--- config.mk ---
export PLATFORM = ihp-sg13g2
export DESIGN_NAME = instr_decode_stage
export DESIGN_NICKNAME = d
export VERILOG_FILES = /design/src/rtl/decode_pkg.sv /design/src/rtl/opcode_classifier.sv /design/src/rtl/instr_decode_stage.sv
export SDC_FILE = /design/constraint.sdc
export NUM_CORES = 1
export LEC_CHECK = 0
export CORE_MARGIN = 17
export CORE_UTILIZATION = 60
export DETAILED_ROUTE_END_ITERATION = 16
export DONT_BUFFER_PORTS = 1
export GPL_TIMING_DRIVEN = 0
export HOLD_SLACK_MARGIN = 0.15
export PLACE_DENSITY = 0.86
export SETUP_SLACK_MARGIN = 0.5
export SYNTH_ARGS = -nofsm -noshare
export SYNTH_HDL_FRONTEND = slang
export SYNTH_HIERARCHICAL = 1
export SYNTH_SLANG_ARGS = --single-unit
export TNS_END_PERCENT = 50
--- constraint.sdc ---
create_clock -name clk -period 1.3 [get_ports clk]
set_input_delay 0.065 -clock clk [delete_from_list [all_inputs] [get_ports clk]]
set_output_delay 0.065 -clock clk [all_outputs]
set_load 0.01 [all_outputs]
--- src/rtl/decode_pkg.sv ---
// rtl/decode_pkg.sv - shared opcode constants, class indices and decoded-entry type for the decode stage
package decode_pkg;

    localparam int NUM_CLASSES = 16;

    // Base ISA opcodes
    localparam logic [6:0] OP_R      = 7'd51;
    localparam logic [6:0] OP_I_ALU  = 7'd19;
    localparam logic [6:0] OP_LOAD   = 7'd3;
    localparam logic [6:0] OP_STORE  = 7'd35;
    localparam logic [6:0] OP_BRANCH = 7'd99;
    localparam logic [6:0] OP_JAL    = 7'd111;
    localparam logic [6:0] OP_JALR   = 7'd103;
    localparam logic [6:0] OP_LUI    = 7'd55;
    localparam logic [6:0] OP_AUIPC  = 7'd23;
    localparam logic [6:0] OP_SYSTEM = 7'd115;

    // Vector extension opcodes
    localparam logic [6:0] OP_VEC_R    = 7'd11;
    localparam logic [6:0] OP_S2V      = 7'd43;
    localparam logic [6:0] OP_V2S      = 7'd91;
    localparam logic [6:0] OP_VSTORE   = 7'd39;
    localparam logic [6:0] OP_VLOAD    = 7'd7;
    localparam logic [6:0] OP_VABS     = 7'd123;

    // Bit position of each class inside the one-hot class vector
    typedef enum logic [3:0] {
        CLS_R       = 4'd0,
        CLS_I_ALU   = 4'd1,
        CLS_LOAD    = 4'd2,
        CLS_STORE   = 4'd3,
        CLS_BRANCH  = 4'd4,
        CLS_JAL     = 4'd5,
        CLS_JALR    = 4'd6,
        CLS_LUI     = 4'd7,
        CLS_AUIPC   = 4'd8,
        CLS_SYSTEM  = 4'd9,
        CLS_VEC_R   = 4'd10,
        CLS_S2V     = 4'd11,
        CLS_V2S     = 4'd12,
        CLS_VSTORE  = 4'd13,
        CLS_VLOAD   = 4'd14,
        CLS_VABS    = 4'd15
    } class_idx_e;

    // Buffer occupancy states
    typedef enum logic [1:0] {
        OCC_EMPTY   = 2'd0,
        OCC_PARTIAL = 2'd1,
        OCC_FULL    = 2'd2
    } occ_state_e;

    // One decoded buffer entry (the PC is stored alongside, since its width is a parameter)
    typedef struct packed {
        logic [NUM_CLASSES-1:0] cls;
        logic                   illegal;
        logic [4:0]             rd;
        logic [4:0]             rs1;
        logic [4:0]             rs2;
        logic [2:0]             funct3;
        logic [6:0]             funct7;
    } decoded_t;

    function automatic logic [NUM_CLASSES-1:0] class_bit(input class_idx_e idx);
        return 16'h0001 << idx;
    endfunction

endpackage

--- src/rtl/opcode_classifier.sv ---
// rtl/opcode_classifier.sv - combinational opcode-to-class decode; vector classes enabled by VECTOR_EXT_EN
module opcode_classifier
    import decode_pkg::*;
(
    input  logic [31:0] instr,
    output decoded_t    entry
);

    logic [NUM_CLASSES-1:0] cls_raw;
    logic                   bad;

    // Map the opcode onto exactly one class bit; unknown opcodes leave the vector empty
    always_comb begin
        cls_raw = '0;
        case (instr[6:0])
            OP_R:      cls_raw = class_bit(CLS_R);
            OP_I_ALU:  cls_raw = class_bit(CLS_I_ALU);
            OP_LOAD:   cls_raw = class_bit(CLS_LOAD);
            OP_STORE:  cls_raw = class_bit(CLS_STORE);
            OP_BRANCH: cls_raw = class_bit(CLS_BRANCH);
            OP_JAL:    cls_raw = class_bit(CLS_JAL);
            OP_JALR:   cls_raw = class_bit(CLS_JALR);
            OP_LUI:    cls_raw = class_bit(CLS_LUI);
            OP_AUIPC:  cls_raw = class_bit(CLS_AUIPC);
            OP_SYSTEM: cls_raw = class_bit(CLS_SYSTEM);
`ifdef VECTOR_EXT_EN
            OP_VEC_R:  cls_raw = class_bit(CLS_VEC_R);
            OP_S2V:    cls_raw = class_bit(CLS_S2V);
            OP_V2S:    cls_raw = class_bit(CLS_V2S);
            OP_VSTORE: cls_raw = class_bit(CLS_VSTORE);
            OP_VLOAD:  cls_raw = class_bit(CLS_VLOAD);
            OP_VABS:   cls_raw = class_bit(CLS_VABS);
`endif
            default:   cls_raw = '0;
        endcase
    end

    // Illegal entries carry no class; register fields are passed through untouched
    always_comb begin
        bad           = (cls_raw == '0) || (instr[1:0] != 2'b11);
        entry.cls     = bad ? '0 : cls_raw;
        entry.illegal = bad;
        entry.rd      = instr[11:7];
        entry.rs1     = instr[19:15];
        entry.rs2     = instr[24:20];
        entry.funct3  = instr[14:12];
        entry.funct7  = instr[31:25];
    end

endmodule

--- src/rtl/instr_decode_stage.sv ---
// rtl/instr_decode_stage.sv - decode stage with registered output buffer and illegal counter; VECTOR_EXT_EN enables vector classes
module instr_decode_stage
    import decode_pkg::*;
#(
    parameter int PC_W  = 32,
    parameter int DEPTH = 2,
    parameter int CNT_W = 16
) (
    input  logic             clk,
    input  logic             rst,
    input  logic             in_valid,
    output logic             in_ready,
    input  logic [31:0]      in_instr,
    input  logic [PC_W-1:0]  in_pc,
    input  logic             flush,
    output logic             out_valid,
    input  logic             out_ready,
    output logic [15:0]      out_class,
    output logic             out_illegal,
    output logic [4:0]       out_rd,
    output logic [4:0]       out_rs1,
    output logic [4:0]       out_rs2,
    output logic [2:0]       out_funct3,
    output logic [6:0]       out_funct7,
    output logic [PC_W-1:0]  out_pc,
    output logic [CNT_W-1:0] illegal_cnt
);

    localparam int AW = $clog2(DEPTH);
    localparam int CW = AW + 1;

    decoded_t        in_entry;
    decoded_t        mem_q [DEPTH];
    logic [PC_W-1:0] pc_q  [DEPTH];
    logic [AW-1:0]   wr_ptr_q;
    logic [AW-1:0]   rd_ptr_q;
    logic [CW-1:0]   cnt_q;
    logic [CW-1:0]   cnt_d;
    occ_state_e      state_q;
    occ_state_e      state_d;
    logic            push;
    logic            pop;
    decoded_t        head;

    opcode_classifier u_classifier (
        .instr (in_instr),
        .entry (in_entry)
    );

    // Flush wins over both sides of the handshake, so neither push nor pop takes effect with it
    assign push = in_valid && in_ready && !flush;
    assign pop  = out_valid && out_ready && !flush;

    // Occupancy state, count and pointers; pointers wrap naturally since DEPTH is a power of two
    always_ff @(posedge clk) begin
        if (rst || flush) begin
            state_q  <= OCC_EMPTY;
            cnt_q    <= '0;
            wr_ptr_q <= '0;
            rd_ptr_q <= '0;
        end else begin
            state_q <= state_d;
            cnt_q   <= cnt_d;
            if (push) begin
                wr_ptr_q <= wr_ptr_q + AW'(1);
            end
            if (pop) begin
                rd_ptr_q <= rd_ptr_q + AW'(1);
            end
        end
    end

    // Next occupancy from the push/pop pair; simultaneous push and pop leaves it unchanged
    always_comb begin
        cnt_d = cnt_q;
        case ({push, pop})
            2'b10:   cnt_d = cnt_q + CW'(1);
            2'b01:   cnt_d = cnt_q - CW'(1);
            default: cnt_d = cnt_q;
        endcase
        if (cnt_d == '0) begin
            state_d = OCC_EMPTY;
        end else if (cnt_d == CW'(DEPTH)) begin
            state_d = OCC_FULL;
        end else begin
            state_d = OCC_PARTIAL;
        end
    end

    // Handshake outputs depend only on registered state (and reset), never on the input side
    always_comb begin
        in_ready  = !rst && (state_q != OCC_FULL);
        out_valid = !rst && (state_q != OCC_EMPTY);
    end

    // Decoded entries are written at the tail on acceptance
    always_ff @(posedge clk) begin
        if (push) begin
            mem_q[wr_ptr_q] <= in_entry;
            pc_q[wr_ptr_q]  <= in_pc;
        end
    end

    // Count accepted illegal entries, sticking at all-ones
    always_ff @(posedge clk) begin
        if (rst) begin
            illegal_cnt <= '0;
        end else if (push && in_entry.illegal && (illegal_cnt != '1)) begin
            illegal_cnt <= illegal_cnt + CNT_W'(1);
        end
    end

    // Head entry drives the outputs; zeroed whenever nothing valid is presented
    always_comb begin
        head        = mem_q[rd_ptr_q];
        out_class   = out_valid ? head.cls     : '0;
        out_illegal = out_valid ? head.illegal : 1'b0;
        out_rd      = out_valid ? head.rd      : '0;
        out_rs1     = out_valid ? head.rs1     : '0;
        out_rs2     = out_valid ? head.rs2     : '0;
        out_funct3  = out_valid ? head.funct3  : '0;
        out_funct7  = out_valid ? head.funct7  : '0;
        out_pc      = out_valid ? pc_q[rd_ptr_q] : '0;
    end

endmodule

==> out/metrics.cfg, run 1 <==
[setup_path]
worstSetupStartpointType = flop
path_max_fanout = 8
r2r-start = state_q[0]
crit_required_ns = 1.55
crit_start = state_q[0]
crit_arrival_ns = 1.58
end_kind = flop
crit_type = reg -> reg
cpMaxStageDelayCell = dfrbpq_2
worst_path_largest_cell_delay_ns = 0.21
path_common_cell = buf_16
worstPathCellList = nand2b_2 -> nand2_2 -> nor2_2 -> buf_2 -> nand2_2 -> buf_8 -> buf_16 -> buf_16 -> buf_16 -> mux2_1

[run_status]
status = finished, violations left
violations = max-fanout violations, negative setup slack

[drt]
dr.first_iter.drc_count = 637
drc = 0
wl_per_cell_um = 39.8
firstDrtPassIters = 4
wirelength_um = 45800
viasPerCell = 6.64
postRouteAntennaNets = 0
vias = 7645

[cts]
cts_tree = done
clk_pin_slew_ns = 0.03
clock_path_buffers = 3
cts.sinks = 171
cts_buffers = 49
insertion_delay_ns = 0.39
htreeDepth = 5
clockRootBuffer = buf_8

[logic_synthesis]
syn_area_per_cell_um2 = 19.8
netlist_area_um2 = 15000
ys_warn_count = 4
synth-seq-cells = 171
syn_inst = 758
synth_cell_types = 30
yosysSeqAreaShare = 0.557

[placement]
placedCellCount = 975
hpwlAfterDp_um = 22000
gp_congestion = 0.540
numPortBuffers = 0

[sta]
drv_fanout = 1
slew_headroom = 0.904
worst_slack_ns = -0.0364
finalMaxSlewViolations = 0
fin_skew_ns = 0.0140
finalSetupViolations = 37
period_needed_ns = 1.34
rsz0062_at_grt = true
hold_viol = 0
period_share = 1.03
hold_slack_ns = 0.201
worstMarginPinSlew_ns = 0.240
fmax_mhz = 748

[min_path]
hp-start = flush
min_path_type = in -> reg

[global_route]
use_metal2 = 0.349
antenna_found_initial = 0
grt_pass1_wl_um = 52300
grt_max_degree = 17
use_metal3 = 0.176
metal4_usage = 0.00180
grt_remaining_overflow = 0
top_usage_layer = Metal2
grt.total_usage = 0.127
grt_pass1_vias = 6886

[cells_and_area]
antenna_cells = 0
final_cells = 1151
drive_above_1_share = 0.289
syn2layout_area_growth_pct = 54.0
nets = 1211
n_fill_cell = 413

[power_and_ir_drop]
total_power_w = 0.0160
p_leak_nw = 391
p_per_area_nw_per_um2 = 690
vdd_drop_max_mv = 10.0

[die]
start_util = 0.614
die-area_um2 = 37000
dieHeight_um = 192
die_w_um = 192
core_area_um2 = 24500
ios = 161
row_count = 41
tap_cells = 0

[flow_run]
maxCapViolations = 0

## state kept, by name, indices dropped and copies added, names as in the netlist, named ones only
| name | flops |
|---|---|
| cnt_q | 2 |
| illegal_cnt | 16 |
| mem_q | 84 |
| pc_q | 64 |
| rd_ptr_q | 1 |
| state_q | 2 |
| wr_ptr_q | 1 |
## routing by layer
metal / part of all wire / routed length [um]
Metal3: 0.35 / 16200
Metal2: 0.56 / 25800
Metal4: 0.082 / 3760
Metal5: 0.00017 / 8
## critical path: cells and delay by family (launching register included)
kind / cells / cell delay [ns]
buffers and inverters: 5 / 0.46
flip-flops: 1 / 0.21
multiplexers: 1 / 0.15
AND/OR/NAND/NOR: 4 / 0.39
## stage by stage
| stage | setup slack (ns) | setup TNS (ns) | util | cell area [um^2] |
|---|---|---|---|---|
| final | -0.0364 | -0.423 | 0.946 | 23100 |
| after global routing | -0.115 | -6.62 | 0.946 | 23100 |
| after CTS | 0.0436 | 0 | 0.887 | 21700 |
| after detailed placement | -0.544 | -53.20 | 0.695 | 17000 |
| after global placement | -0.0252 | -0.0317 | 0.683 | 16700 |
| after floorplan | 0.109 | 0 | - | 16700 |
## power breakdown
group	internal [W]	switching, W
logic	0.000998	0.000750
registers	0.00819	0.000395
clock network	0.00368	0.00196
total	0.0129	0.00310
## final timing paths
check | depth (start not counted) | end | slack (ns)
setup / recovery | 10 | mem_q[1][29] | -0.04
hold / removal | 5 | state_q[1] | 0.20
setup reg to reg | 10 | mem_q[1][29] | -0.04
hold reg to reg | 1 | pc_q[0][31] | 0.32
## cells in the mapped netlist (all sizes together)
library cell    n  area (um^2)
tielo           1         7.26
and4            4         58.1
and2           12          109
nor2b          77          699
nand3           5         45.4
nand4          11          120
nor4            7          120
tiehi           1         7.26
nor3            6         54.4
mux2          150         2720
or2             1         9.07
o21ai          12          109
nor2           87          635
xor2            4         58.1
dfrbpq        171         8380
nand2b          3         27.2
xnor2           2         29.0
buf            84          767
and3            7         88.9
inv            12         67.1
nand2          10         76.2
or3             6         76.2
a21oi          85          771
## cells in the final DEF (no fill, tap or decap), drive strengths merged
| master | netlist | routed |
|---|---|---|
| buf | 84 | 214 |
| tiehi | 1 | 171 |
| dfrbpq | 171 | 171 |
| mux2 | 150 | 150 |
| nor2 | 87 | 87 |
| a21oi | 85 | 85 |
| dlygate4sd3 | 0 | 77 |
| nor2b | 77 | 77 |
| inv | 12 | 23 |
| o21ai | 12 | 12 |
| and2 | 12 | 12 |
| nand4 | 11 | 11 |
| nand2 | 10 | 10 |
| nor4 | 7 | 7 |
| and3 | 7 | 7 |
| or3 | 6 | 6 |
| tielo | 1 | 6 |
| nor3 | 6 | 6 |
| nand3 | 5 | 5 |
| xor2 | 4 | 4 |
| and4 | 4 | 4 |
| nand2b | 3 | 3 |
| xnor2 | 2 | 2 |
| or2 | 1 | 1 |
## kinds of logic after synthesis
| kind of cell | share of synthesized area |
|---|---|
| compound gates | 0.0585 |
| flops | 0.557 |
| buf+inv | 0.0555 |
| simple gates | 0.141 |
| xor+xnor | 0.00579 |
| other cells | 0.000966 |
| mux | 0.181 |
## repair_timing
action | in CTS | in global routing
setup endpoints to repair | 244 | 246
hold buffers | 77 | 0
setup buffers | 21 | 18
pin swaps | 45 | 68
endpoints found under the hold margin | 158 | 0
gates resized for setup | 248 | 148
## layout make-up
type,instances,area (um^2),share of cell area
clock buffer,49,1500,0.0650
buffer,84,1680,0.0727
inverter,12,68.9,0.00298
timing repair buffer,158,3700,0.160
sequential,171,8400,0.363
multi-input combinational,489,6450,0.279
clock inverter,11,59.9,0.00259
tie,177,1280,0.0555
Power figures use the tool's default switching activity.
==> run 2: changes to the inputs <==
==> constraint.sdc (replaced) <==
create_clock -name clk -period 1.3 [get_ports clk]
set_input_delay 0.065 -clock clk [delete_from_list [all_inputs] [get_ports clk]]
set_output_delay 0.065 -clock clk [all_outputs]
set_load 0.02 [all_outputs]
==> run 2 against run 1 <==
The flow still finishes with violations (max-fanout violations, negative setup slack). Final cell count is 2.2% higher. Utilization is 1.0 points higher. Highest routed layer unchanged. Sequential cell count stayed put. Global-route usage is 0.84 points higher. Combinational power is 5% higher. Routed wire length is 9.1% higher. Largest cell class unchanged. Register-to-register slack worse by 0.14 ns.
==> out/metrics.cfg, run 2 (synthesized netlist as in run 1, its figures left out) <==
[run_status]
status = finished, violations left
violations = max-fanout violations, negative setup slack

[cts]
clk_pin_slew_ns = 0.03
cts.sinks = 171
clockRootBuffer = buf_8
insertion_delay_ns = 0.38
htreeDepth = 5
clock_path_buffers = 3
cts_buffers = 49
cts_tree = done

[drt]
wl_metal4_um = 5590
vias = 8078
drc = 0
wl_metal2_um = 26300
viasPerCell = 6.87
firstDrtPassIters = 5
dr.first_iter.drc_count = 915
dr_wl_metal3_um = 18000
postRouteAntennaNets = 0
wl_per_cell_um = 42.4
wirelength_um = 49900

[sta]
fin_skew_ns = 0.00525
hold_viol = 0
finalMaxSlewViolations = 0
slew_headroom = 0.872
worstMarginPinSlew_ns = 0.322
period_needed_ns = 1.48
period_share = 1.14
worst_slack_ns = -0.179
drv_fanout = 1
fmax_mhz = 676
finalSetupViolations = 138
rsz0062_at_grt = true

[power_and_ir_drop]
p_sw_frac = 0.201
total_power_w = 0.0161
p_comb_frac = 0.113
clock_power_share = 0.352
p_per_area_nw_per_um2 = 690
intPower_w = 0.0129
p_leak_nw = 388
vdd_drop_max_mv = 6.82
seqPwrFrac = 0.535
p_sw_w = 0.00324

[die]
start_util = 0.614
die_w_um = 192
die-area_um2 = 37000
row_count = 41
tap_cells = 0
dieHeight_um = 192
core_area_um2 = 24500
ios = 161

[global_route]
grt_max_degree = 17
antenna_found_initial = 0
grt_pass1_wl_um = 55900
grt_pass1_vias = 7140
grt_remaining_overflow = 0
grt.total_usage = 0.135

[cells_and_area]
layout_commonest_cell = tiehi
nets = 1236
reg.largest.list = mem_q: 84 flops, pc_q: 64 flops, illegal_cnt: 16 flops
drive_above_1_share = 0.299
largest_reg_flops = 84
finalInstanceArea_um2 = 23400
final_core_util = 0.956
syn2layout_area_growth_pct = 55.6
layout_common_cells = tiehi, dfrbpq_1, mux2_1
largest_register = mem_q
antenna_cells = 0
n_fill_cell = 360

[setup_path]
crit_required_ns = 1.55
crit_type = reg -> reg
path_max_fanout = 4
end_kind = flop
worstSetupStartpointType = flop
crit_arrival_ns = 1.73

[placement]
numPortBuffers = 0
hpwlAfterDp_um = 22200
dp_slack_ns = -0.444
placedInstanceArea_um2 = 16700
gp_congestion = 0.530

[min_path]
min_path_type = in -> reg

[flow_run]
maxCapViolations = 0

run 2: changes by cell type in the layout (fill, tap and decap cells not counted), sizes merged:
cell / delta
buf: +25
run 2: routing by layer:
layer,global-route usage,share of wire,vias to the layer above
Metal1,-,-,3359
Metal2,0.364,0.53,4066
Metal3,0.187,0.36,644
Metal4,0.0105,0.11,9
Metal5,0,0.00086,-
run 2: power by group through the flow:
| stage | registers, W | logic [W] | clock network [W] |
|---|---|---|---|
| after floorplan | 0.00842 | 0.000924 | 0 |
| after global placement | 0.00850 | 0.00101 | 0 |
| after detailed placement | 0.00853 | 0.00106 | 0 |
| after CTS | 0.00849 | 0.00140 | 0.00543 |
| after global routing | 0.00867 | 0.00191 | 0.00586 |
| final | 0.00864 | 0.00183 | 0.00568 |
run 2: through the flow:
step / hold slack, ns / TNS [ns] / cells
2_1_floorplan: 0.189 / 0 / 933
3_3_place_gp: 0.197 / -0.0915 / 933
3_5_place_dp: 0.198 / -47.37 / 975
4_1_cts: 0.146 / 0 / 1142
5_1_grt: 0.187 / -12.15 / 1176
6_report: 0.212 / -3.48 / 1176
run 2: final timing paths:
check / start / endpoint / slack (ns) / cells past startpoint
worst min register to register: pc_q[0][18] / pc_q[0][18] / 0.32 / 1
worst max register to register: state_q[0] / wr_ptr_q / -0.18 / 14
worst min-delay path: flush / state_q[1] / 0.21 / 5
worst max-delay path: state_q[0] / wr_ptr_q / -0.18 / 14
run 2: timing repair:
item                       in CTS  in global routing
hold endpoints to repair      153                  0
setup buffers                  30                 34
pin swaps                      53                 63
hold buffers                   77                  0
cloned                          0                  0
resized for setup             278                169
setup endpoints to repair     244                247
run 2: final cells by class:
| class | instances | area, um^2 | share of cell area |
|---|---|---|---|
| buffer | 84 | 1740 | 0.0743 |
| clock buffer | 49 | 1500 | 0.0643 |
| inverter | 12 | 79.8 | 0.00341 |
| clock inverter | 11 | 59.9 | 0.00256 |
| tie | 177 | 1280 | 0.0549 |
| sequential | 171 | 8400 | 0.359 |
| multi-input combinational | 489 | 6470 | 0.277 |
| timing repair buffer | 183 | 3850 | 0.165 |
run 2: worst max-delay path: stages, from the launching register on:
cell	delay, ns
dfrbpq_2	0.20
nand2b_2	0.15
nand2_2	0.05
buf_1	0.07
buf_1	0.06
buf_1	0.07
buf_1	0.09
buf_1	0.08
buf_1	0.07
buf_1	0.06
buf_1	0.06
buf_1	0.07
buf_2	0.08
xor2_1	0.17
nor2_1	0.08
==> run 3: changes to the inputs <==
CORE_UTILIZATION = 56   (was 60)
PLACE_DENSITY = 0.85   (was 0.86)
clock period = 1.2 ns   (was 1.3 ns; I/O delays follow)
==> run 3 against run 2 <==
The run ends with negative hold slack, max-fanout violations, negative setup slack unresolved. Clock skew is 0.0094 ns higher. Non-clock buffer count is 8 higher. Via count is 8.7% lower. Total power is 6.7% higher. Die area is 5.9% higher. Register-to-register slack worse by 0.08 ns. Global-route usage is 0.97 points lower. Sequential share of layout area is 0.25 points lower. Critical path depth is 2 lower. Combinational power is 3% higher. Largest power group unchanged. Highest routed layer is now Metal4.
==> out/metrics.cfg, run 3 (synthesized netlist as in run 1, its figures left out) <==
[cts]
clockRootBuffer = buf_8
clock_path_buffers = 3
cts_tree = done
insertion_delay_ns = 0.38
cts_buffers = 49
clk_pin_slew_ns = 0.03
htreeDepth = 5
cts.sinks = 171

[run_status]
violations = negative hold slack, max-fanout violations, negative setup slack
status = finished, violations left

[drt]
dr.first_iter.drc_count = 593
wl_metal4_um = 2670
viasPerCell = 6.23
vias = 7377
drc = 0
wirelength_um = 43500
firstDrtPassIters = 4
wl_metal2_um = 24500
dr_wl_metal3_um = 16400
postRouteAntennaNets = 0
wl_per_cell_um = 36.8

[sta]
drv_fanout = 1
hold_viol = 8
fin_skew_ns = 0.0146
slew_headroom = 0.912
finalMaxSlewViolations = 0
worst_slack_ns = -0.259
finalSetupViolations = 213
rsz0062_at_grt = true
period_needed_ns = 1.46
fin_tns_setup_ns = -15.31
hold_slack_ns = -0.0927
worstMarginPinSlew_ns = 0.220
period_share = 1.22
fmax_mhz = 686

[setup_path]
worstSetupStartpointType = flop
crit_type = reg -> reg
crit_arrival_ns = 1.69
worstPathCellList = nand2b_2 -> buf_1 -> buf_1 -> buf_1 -> buf_1 -> buf_1 -> buf_2 -> nand4_1 -> buf_2 -> nand2_2 -> xnor2_1 -> nor2_1
cp_top_family = buffers and inverters
crit_buf_inv = 7
path_max_fanout = 4
crit_required_ns = 1.44
path_common_cell = buf_1
end_kind = flop
worst_path_largest_cell_delay_ns = 0.21
cpMaxStageDelayCell = dfrbpq_2

[die]
row_count = 42
die_w_um = 198
dieHeight_um = 198
ios = 161
core_area_um2 = 25900
tap_cells = 0
die-area_um2 = 39100
start_util = 0.580

[cells_and_area]
reg.largest.list = mem_q: 84 flops, pc_q: 64 flops, illegal_cnt: 16 flops
syn2layout_area_growth_pct = 56.8
largest_register = mem_q
antenna_cells = 0
nets = 1244
drive_above_1_share = 0.306
layout_commonest_cell = tiehi
final_core_util = 0.910
layout_common_cells = tiehi, dfrbpq_1, mux2_1
largest_reg_flops = 84

[global_route]
antenna_found_initial = 0
grt.total_usage = 0.126
grt_max_degree = 17
grt_remaining_overflow = 0
grt_pass1_wl_um = 55000
grt_pass1_vias = 7074

[power_and_ir_drop]
p_per_area_nw_per_um2 = 731
p_leak_nw = 452
vdd_drop_max_mv = 6.28

[placement]
hpwlAfterDp_um = 22500
dp_slack_ns = -0.538
gp_congestion = 0.533
numPortBuffers = 0

[flow_run]
maxCapViolations = 0

[min_path]
min_path_type = in -> reg

## run 3: cell types whose count changed in the layout (fill, tap and decap cells not counted), sizes merged
cell         previous run  this run
buf                   239       253
dlygate4sd3            77        71
## run 3: path summary, 6_finish.rpt
check             cells after the start            to  slack [ns]         from
setup / recovery                     12    state_q[0]       -0.26   state_q[0]
hold / removal                        2  mem_q[0][35]       -0.09  in_instr[6]
setup reg to reg                     12    state_q[0]       -0.26   state_q[0]
hold reg to reg                       1      cnt_q[1]        0.32     cnt_q[1]
## run 3: layout make-up
type	count	area, um^2
Buffer	84	1790
Clock buffer	49	1500
Clock inverter	11	59.9
Fill cell	568	2330
Inverter	12	79.8
Multi-Input combinational cell	489	6480
Sequential cell	171	8410
Tie cell	177	1280
Timing Repair Buffer	191	3980
## run 3: through the flow
step	cells	instance area, um^2	total power (W)
6_report	1184	23600	0.0172
5_1_grt	1184	23600	0.0176
4_1_cts	1145	22400	0.0167
3_5_place_dp	975	16700	0.0104
3_3_place_gp	933	16400	0.0103
2_1_floorplan	933	16400	0.0101
## run 3: metal layers
metal,up-vias,global-route usage,share of wire
Metal2,3667,0.339,0.56
Metal4,0,0.00339,0.061
Metal3,344,0.178,0.38
Metal1,3366,-,-
Metal5,-,0,0
## run 3: where the power goes
part,total [W],internal (W),switching [W]
clock,0.00605,0.00399,0.00206
sequential,0.00929,0.00888,0.000414
combinational,0.00188,0.00110,0.000783
total,0.0172,0.0140,0.00326
## run 3: worst reg2reg max path, stage delays in order (launching register included)
cell      delay (ns)
dfrbpq_2        0.21
nand2b_2        0.11
buf_1           0.09
buf_1           0.08
buf_1           0.07
buf_1           0.07
buf_1           0.08
buf_2           0.08
nand4_1         0.13
buf_2           0.13
nand2_2         0.04
xnor2_1         0.12
nor2_1          0.12
## run 3: what timing repair did
action | in CTS | in global routing
setup buffers | 40 | 38
pin swaps | 81 | 71
endpoints found under the hold margin | 159 | 14
hold buffers | 70 | 1
setup endpoints to repair | 252 | 261
resized for setup | 345 | 115
